===== config.mk =====
export PLATFORM = ihp-sg13g2
export DESIGN_NAME = decryption
export DESIGN_NICKNAME = d
export VERILOG_FILES = /design/src/rtl/decryption_pkg.sv /design/src/rtl/decryption_mod_sub.sv /design/src/rtl/decryption.sv
export SDC_FILE = /design/constraint.sdc
export NUM_CORES = 1
export LEC_CHECK = 0
export ABC_AREA = 1
export BUFFER_PORTS_ARGS = -buffer_cell sg13g2_buf_4
export CAP_MARGIN = 40
export CORE_MARGIN = 25
export CORE_UTILIZATION = 50
export CTS_CLUSTER_DIAMETER = 80
export DETAILED_ROUTE_END_ITERATION = 12
export PLACE_DENSITY = 0.83
export SYNTH_ARGS = -nofsm -noshare
export SYNTH_HDL_FRONTEND = slang
export SYNTH_SLANG_ARGS = --single-unit
export TNS_END_PERCENT = 1

===== constraint.sdc =====
create_clock -name clk -period 3.25 [get_ports clk]
set_clock_uncertainty 0.15 [all_clocks]
set_input_delay 0.325 -clock clk [delete_from_list [all_inputs] [get_ports clk]]
set_output_delay 0.325 -clock clk [all_outputs]
set_load 0.05 [all_outputs]

===== src/rtl/decryption_pkg.sv =====
// Shared types and defaults for the toy-cipher decryption datapath.
// The optional range check is enabled by defining DECRYPTION_RANGE_CHECK_EN.
package decryption_pkg;
  localparam int WIDTH_DEF = 8;
  localparam int P_PAR_DEF = 227;
  localparam logic [1:0] MODE_DECRYPT = 2'b10;

  typedef enum logic [1:0] {
    IDLE = 2'd0,
    SUB1 = 2'd1,
    SUB2 = 2'd2,
    DONE = 2'd3
  } state_t;
endpackage


===== src/rtl/decryption_mod_sub.sv =====
// Combinational modular subtractor: diff = (a - b) mod P_PAR.
// The result is valid for operands that are already reduced below P_PAR.
module mod_sub #(
  parameter int WIDTH = 8,
  parameter int P_PAR = 227
) (
  input  logic [WIDTH-1:0] a,
  input  logic [WIDTH-1:0] b,
  output logic [WIDTH-1:0] diff
);
  localparam logic [WIDTH:0] MOD = (WIDTH+1)'(P_PAR);

  logic [WIDTH:0] d;

  always_comb begin
    d    = {1'b0, a} - {1'b0, b};
    // a borrow wraps the 9-bit difference; adding the modulus brings it back in range
    diff = (a < b) ? WIDTH'(d + MOD) : d[WIDTH-1:0];
  end
endmodule


===== src/rtl/decryption.sv =====
// Decryption stage: P = (C2 - C1 - Sk) mod P_PAR over a shared subtractor.
// Defining DECRYPTION_RANGE_CHECK_EN adds operand range checking and drives err.
//
// state | meaning
// IDLE  | waiting for a ciphertext while mode selects decryption
// SUB1  | t = C2 - C1
// SUB2  | plaintext = t - Sk (or 0 on range error)
// DONE  | result presented until the consumer takes it
module decryption
  import decryption_pkg::*;
#(
  parameter int P_PAR = P_PAR_DEF,
  parameter int WIDTH = WIDTH_DEF
) (
  input  logic             clk,
  input  logic             rst_n,
  input  logic [1:0]       mode,
  input  logic             in_valid,
  output logic             in_ready,
  input  logic [WIDTH-1:0] cipher_c1,
  input  logic [WIDTH-1:0] cipher_c2,
  input  logic [WIDTH-1:0] secret_key,
  output logic             out_valid,
  input  logic             out_ready,
  output logic [WIDTH-1:0] plaintext,
  output logic             err
);
  state_t           state;
  logic [WIDTH-1:0] c1_q;
  logic [WIDTH-1:0] c2_q;
  logic [WIDTH-1:0] sk_q;
  logic [WIDTH-1:0] t_q;
  logic [WIDTH-1:0] sub_a;
  logic [WIDTH-1:0] sub_b;
  logic [WIDTH-1:0] sub_res;

  // rst_n is active-high; the port name is inherited from the surrounding datapath
  assign in_ready = !rst_n && (state == IDLE) && (mode == MODE_DECRYPT);

  always_comb begin
    sub_a = t_q;
    sub_b = sk_q;
    if (state == SUB1) begin
      sub_a = c2_q;
      sub_b = c1_q;
    end
  end

  mod_sub #(
    .WIDTH(WIDTH),
    .P_PAR(P_PAR)
  ) u_mod_sub (
    .a   (sub_a),
    .b   (sub_b),
    .diff(sub_res)
  );

`ifdef DECRYPTION_RANGE_CHECK_EN
  localparam logic [WIDTH:0] P_W = (WIDTH+1)'(P_PAR);

  logic err_q;
  logic err_r;
  logic range_bad;

  assign range_bad = ({1'b0, cipher_c1} >= P_W) || ({1'b0, cipher_c2} >= P_W) ||
                     (secret_key == '0) || ({1'b0, secret_key} >= P_W);
  assign err = err_r;

  always_ff @(posedge clk or posedge rst_n) begin
    if (rst_n) begin
      err_q <= 1'b0;
      err_r <= 1'b0;
    end else begin
      if (in_valid && in_ready) err_q <= range_bad;
      if (state == SUB2) err_r <= err_q;
    end
  end
`else
  assign err = 1'b0;
`endif

  always_ff @(posedge clk or posedge rst_n) begin
    if (rst_n) begin
      state     <= IDLE;
      c1_q      <= '0;
      c2_q      <= '0;
      sk_q      <= '0;
      t_q       <= '0;
      out_valid <= 1'b0;
      plaintext <= '0;
    end else begin
      case (state)
        IDLE: begin
          if (in_valid && in_ready) begin
            c1_q  <= cipher_c1;
            c2_q  <= cipher_c2;
            sk_q  <= secret_key;
            state <= SUB1;
          end
        end
        SUB1: begin
          t_q   <= sub_res;
          state <= SUB2;
        end
        SUB2: begin
`ifdef DECRYPTION_RANGE_CHECK_EN
          plaintext <= err_q ? '0 : sub_res;
`else
          plaintext <= sub_res;
`endif
          out_valid <= 1'b1;
          state     <= DONE;
        end
        DONE: begin
          if (out_ready) begin
            out_valid <= 1'b0;
            state     <= IDLE;
          end
        end
        default: state <= IDLE;
      endcase
    end
  end
endmodule


Yosys cells after proc, flatten, opt, wreduce, memory -nomap -nowiden
Cells that the tools add are included.
{"block": "classes", "magnitude_cmp": 1, "muxes": 8, "bitwise": 0, "reduce_logical": 9, "n_shift": 0, "div_mod_pow": 0, "addsub": 2, "mul": 0, "n_eq_ne": 6}
{"operator": "2-to-1 mux 8 bit", "n": 3}
{"operator": "adder 8 bit, second input constant", "n": 1}
{"operator": "< comparator 8 bit", "n": 1}
{"operator": "case mux 2 bit (4 select lines)", "n": 1}
{"operator": "subtractor 8 bit", "n": 1}
{"operator": "== test 2 bit, second input constant", "n": 3}
{"operator": "AND reduction 2 bit", "n": 3}
{"operator": "2-to-1 mux 2 bit", "n": 2}
{"operator": "logical AND 1 bit", "n": 3}
{"operator": "== test 2 x 1 -> 1 bit, second input constant", "n": 1}
{"operator": "zero test 2 bit", "n": 1}
{"operator": "inequality test 2 x 1 -> 1 bit, second input constant", "n": 1}
{"operator": "inequality test 2 bit, second input constant", "n": 1}
{"operator": "case mux 1 bit (2 select lines)", "n": 1}
{"operator": "nonzero test 2 bit", "n": 1}
{"operator": "zero test 1 bit", "n": 1}
{"operator": "2-to-1 mux 1 bit", "n": 1}
{"block": "totals", "output_inout_bits": 11, "ff_bits": 43, "ram_bits": 0, "word_cells": 33, "latch_bits": 0, "romBits": 0, "mem_count": 0}

Logic depth before layout (Yosys ltp)
{"block": "depth", "word_depth": 6, "depth_mapped": 24}

Cells and area by module
From an unflattened synthesis, not the netlist that was laid out.
{"block": "hier_totals", "cells_unflattened": 275, "area_unflattened_um2": 4218.5}
{"mod": "decryption", "cells_per_inst": 212, "instances": 1, "area_each_um2": 3550.8}
{"mod": "mod_sub", "cells_per_inst": 63, "instances": 1, "area_each_um2": 667.7}

Least setup slack after synthesis
No wires, ideal clock.
{"block": "synth_timing", "path_type": "input -> register", "from": "input rst_n", "to": "register sk_q[2]", "path_buffers": 2, "arrival_time_ps": 2482, "setup_time_ps": 118, "setup_slack_ps": 500, "path_stages": 7, "t_required_ps": 2982, "cell_sequence": "inv_1 nand2_1 nor4_1 nand2_1 buf_1 buf_1 mux2_1"}
{"block": "synth_via", "elab_chain_len": 5}
{"element": "from (decl)", "line_no": "decryption.sv:16", "text": "input logic rst_n,"}
{"element": "zero test 1 bit (no line)"}
{"element": "logical AND 1 bit (2 in a row)", "line_no": "decryption.sv:38", "text": "assign in_ready = !rst_n && (state == IDLE) && (mode == MODE_DECRYPT);"}
{"element": "net in_ready", "line_no": "decryption.sv:19", "text": "output logic in_ready,"}
{"element": "logical AND 1 bit", "line_no": "decryption.sv:94", "text": "if (in_valid && in_ready) begin"}
{"element": "AND reduction 2 bit (no line)"}
{"element": "to (signal assigned)", "line_no": "decryption.sv:97", "text": "sk_q <= secret_key;"}
{"element": "to (decl)", "line_no": "decryption.sv:31", "text": "logic [WIDTH-1:0] sk_q;"}
The timed path passes the listed nets, and every way through them passes these cells.
A chain may end at the register's enable or synchronous reset.

Worst setup path after layout
{"block": "layout_timing", "from": "register state[1]", "to": "register plaintext[6]"}
{"block": "layout_via", "elab_chain_len": 5, "elab_cells_between_ends": 8}
{"element": "from (decl)", "line_no": "decryption.sv:28", "text": "state_t state;"}
{"element": "from (signal assigned)", "line_no": "decryption.sv:84", "text": "state <= IDLE;"}
{"element": "from (signal assigned)", "line_no": "decryption.sv:98", "text": "state <= SUB1;"}
{"element": "from (signal assigned)", "line_no": "decryption.sv:103", "text": "state <= SUB2;"}
{"element": "== test 2 x 1 -> 1 bit", "line_no": "decryption.sv:43", "text": "if (state == SUB1) begin"}
{"element": "2-to-1 mux 8 bit", "line_no": "decryption.sv:43"}
{"element": "subtractor 8 bit", "line_no": "decryption_mod_sub.sv:16", "text": "d = {1'b0, a} - {1'b0, b};"}
{"element": "adder 8 bit", "line_no": "decryption_mod_sub.sv:18", "text": "diff = (a < b) ? WIDTH'(d + MOD) : d[WIDTH-1:0];"}
{"element": "2-to-1 mux 8 bit", "line_no": "decryption_mod_sub.sv:18"}
{"element": "to (signal assigned)", "line_no": "decryption.sv:109", "text": "plaintext <= sub_res;"}
{"element": "to (decl)", "line_no": "decryption.sv:25", "text": "output logic [WIDTH-1:0] plaintext,"}
Several ways; a longest one is shown, not always the timed one.

==> results.sh <==
export IMPL_status="finished clean"
export IMPL_r2r_end="plaintext[6]$_DFFE_PP0P_"
export IMPL_startpoint_type="flop"
export IMPL_postCtsSetupRepairBufs=0
export IMPL_grt_total_usage=0.0495
export IMPL_gpl_final_weighted_congestion=0.477
export IMPL_worstHoldStart="cipher_c2[4]"
export IMPL_coreArea_mm2=0.00776
export IMPL_worstHoldPathType="in -> reg"
export IMPL_worstMarginPinSlew_ns=0.281
export IMPL_clk_pin_slew_ns=0.04
export IMPL_final_hold_violation_count=0
export IMPL_antenna_found_initial=0
export IMPL_cts_resized=0
export IMPL_synth_register_bits=43
export IMPL_worst_setup_path_end_kind="flop"
export IMPL_post_route_min_period_ns=2.46
export IMPL_place_detailed_hpwl_um=5410
export IMPL_whs_path_depth=3
export IMPL_grt_first_pass_wirelength_um=10600
export IMPL_syn_inst=239
export IMPL_ys_top_cells_by_count="sg13g2_dfrbpq_1, sg13g2_nand2_1, sg13g2_nand2_2"
export IMPL_max_slew_margin=0.888
export IMPL_synth_seq_area_share=0.521
export IMPL_drt_initial_drc_count=92
export IMPL_flow_area_growth_from_synthesis_pct=18.5
export IMPL_syn_nets=269
export IMPL_h_tree_depth=3
export IMPL_hold_end="c2_q[4]$_DFFE_PP0P_"
export IMPL_clock_sinks=43
export IMPL_final_setup_viol_count=0
export IMPL_tritonroute_pass_1_iters=4
export IMPL_std_cell_rows=23
export IMPL_synthesis_area_per_instance_um2=16.9
export IMPL_timing_critical_path_arrival_ns=2.42
export IMPL_synthFlopType="sg13g2_dfrbpq_1"
export IMPL_ctsRootBufferMaster="sg13g2_buf_4"
export IMPL_dr_total_vias=1627
export IMPL_ys_top_cells_by_area="sg13g2_dfrbpq_1, sg13g2_mux2_1, sg13g2_nand2_1, sg13g2_nand2_2, sg13g2_xor2_1"
export IMPL_area_occupied_by_registers_mm2=0.00211
export IMPL_logic_depth_of_the_worst_register_to_register_path=18
export IMPL_maxClockFrequency_mhz=406
export IMPL_critical_r2r_launch="state[1]$_DFFE_PP0P_"
export IMPL_setup_worst_path_class="reg -> reg"
export IMPL_regToRegSetupSlack_ns=0.79
export IMPL_area_leader_netlist="sg13g2_dfrbpq_1"
export IMPL_chipWidth_um=140
export IMPL_cts_buffers=9
export IMPL_pins_over_their_fanout_limit=0
export IMPL_fill_cells=403
export IMPL_syn_area_mm2=0.00404
export IMPL_grt_setup_unrepaired="no"
export IMPL_drv_cap=0
export IMPL_clk_latency_ns=0.23
export IMPL_nets=327
export IMPL_die_area_mm2=0.0196
export IMPL_area_of_the_multi_input_gates_mm2=0.00172
export IMPL_crit_fanout=8
export IMPL_wirelength_um=6480
export IMPL_cts_tree="done"
export IMPL_grt_ovfl_total=0
export IMPL_synth_lib_cells_used_distinct=23
export IMPL_bufs_on_longest_clock_path=2
export IMPL_yosys_warnings=1
export IMPL_number_of_global_route_vias_before_repair=1745
export IMPL_report_final_slew_viol_count=0
export IMPL_period_utilization_post_route=0.758
export IMPL_initial_standard_cell_utilization_of_the_core=0.521
export IMPL_detail_route_drc_violations=0
export IMPL_drt_wirelength_per_cell_um=21.6
export IMPL_grt_start_max_net_pins=9
export IMPL_synthMostInstantiatedCell="sg13g2_dfrbpq_1"
export IMPL_hold_buffers=0
export IMPL_drive_above_1_share=0.247
export IMPL_buffer_ports_inserted=39
export IMPL_boundary_pins=41
export IMPL_floorplan_die_height_um=140
export IMPL_antenna_cells=0
export IMPL_final_sum_of_negative_setup_slack_ns=0
export IMPL_ant_nets=0
export IMPL_routed_via_density=5.42
export IMPL_post_synth_top_area_fraction=0.521
export IMPL_worst_ep_required_time_ns=3.20
export IMPL_tapCellCount=0
cell usage in the layout (no fill, tap or decap):
cell type        instances
sg13g2_buf_4            48
sg13g2_dfrbpq_1         43
sg13g2_nand2_1          36
sg13g2_inv_1            20
sg13g2_nand2_2          20
sg13g2_buf_1            18
sg13g2_a21oi_1          16
sg13g2_nand3_1          16
sg13g2_o21ai_1          16
sg13g2_mux2_1           16
sg13g2_nor2_1           15
sg13g2_xor2_1           11
sg13g2_nand2b_1          6
sg13g2_xnor2_1           5
sg13g2_a21o_1            3
sg13g2_inv_2             2
sg13g2_nor2_2            2
sg13g2_nor2b_1           2
sg13g2_nor2b_2           2
sg13g2_nor4_1            1
sg13g2_or2_1             1
sg13g2_tielo             1
kinds of logic after synthesis:
logic type | Yosys count | share of synthesized area
other cells | 1 | 0.00180
xor+xnor | 16 | 0.0575
flops | 43 | 0.521
mux | 16 | 0.0718
simple gates | 101 | 0.216
buf+inv | 27 | 0.0503
compound gates | 35 | 0.0813
worst max path at each step:
stage	from	to	slack [ns]
finish	state[1]$_DFFE_PP0P_	plaintext[6]$_DFFE_PP0P_	0.79
floorplan	rst_n	sk_q[2]$_DFFE_PP0P_	0.50
detailed placement	state[1]$_DFFE_PP0P_	plaintext[6]$_DFFE_PP0P_	0.83
global route	state[1]$_DFFE_PP0P_	plaintext[6]$_DFFE_PP0P_	0.56
global placement	state[1]$_DFFE_PP0P_	plaintext[6]$_DFFE_PP0P_	0.99
CTS	state[1]$_DFFE_PP0P_	plaintext[6]$_DFFE_PP0P_	0.81
flip-flops by register name, indices dropped and copies added, names as in the netlist:
| name | flops |
|---|---|
| c1_q | 8 |
| t_q | 8 |
| state | 2 |
| sk_q | 8 |
| plaintext | 8 |
| out_valid | 1 |
| c2_q | 8 |
metal layers:
metal   routed length, um  GRT usage  part of all wire  vias to the layer above
Metal1                  -          -                 -                      924
Metal4                 55          0            0.0085                        2
Metal3               2930     0.0772              0.45                       11
Metal2               3480      0.127              0.54                      690
Metal5                 14          0            0.0022                        -
cell type report:
type,count,area share
Clock buffer,9,0.0273
Timing Repair Buffer,57,0.146
Sequential cell,43,0.440
Inverter,17,0.0201
Clock inverter,5,0.00568
Multi-Input combinational cell,168,0.360
Tie cell,1,0.00152
critical path: stages (launching register included):
cell             delay (ns)
sg13g2_dfrbpq_1        0.23
sg13g2_inv_2           0.08
sg13g2_nand2_2         0.07
sg13g2_buf_1           0.17
sg13g2_buf_1           0.19
sg13g2_buf_1           0.18
sg13g2_buf_1           0.18
sg13g2_nand2b_1        0.08
sg13g2_o21ai_1         0.07
sg13g2_xor2_1          0.15
sg13g2_nand2_2         0.06
sg13g2_nand2_2         0.06
sg13g2_nand2_2         0.04
sg13g2_nand2_2         0.06
sg13g2_nand2_2         0.06
sg13g2_nand3_1         0.14
sg13g2_nor2b_2         0.11
sg13g2_xor2_1          0.17
sg13g2_a21oi_1         0.08
through the flow:
| step | setup WS (ns) | instances | util | instance area (um2) | hold WS [ns] |
|---|---|---|---|---|---|
| 2_1_floorplan | 0.500 | 239 | - | 4040 | 0.120 |
| 3_3_place_gp | 0.993 | 286 | 0.597 | 4630 | 0.133 |
| 3_5_place_dp | 0.826 | 286 | 0.597 | 4630 | 0.137 |
| 4_1_cts | 0.808 | 300 | 0.617 | 4790 | 0.115 |
| 5_1_grt | 0.557 | 300 | 0.617 | 4790 | 0.105 |
| 6_report | 0.787 | 300 | 0.617 | 4790 | 0.126 |
Power is not shown: default switching activity piles up to over one toggle a cycle in this logic, so the estimate is an artifact.
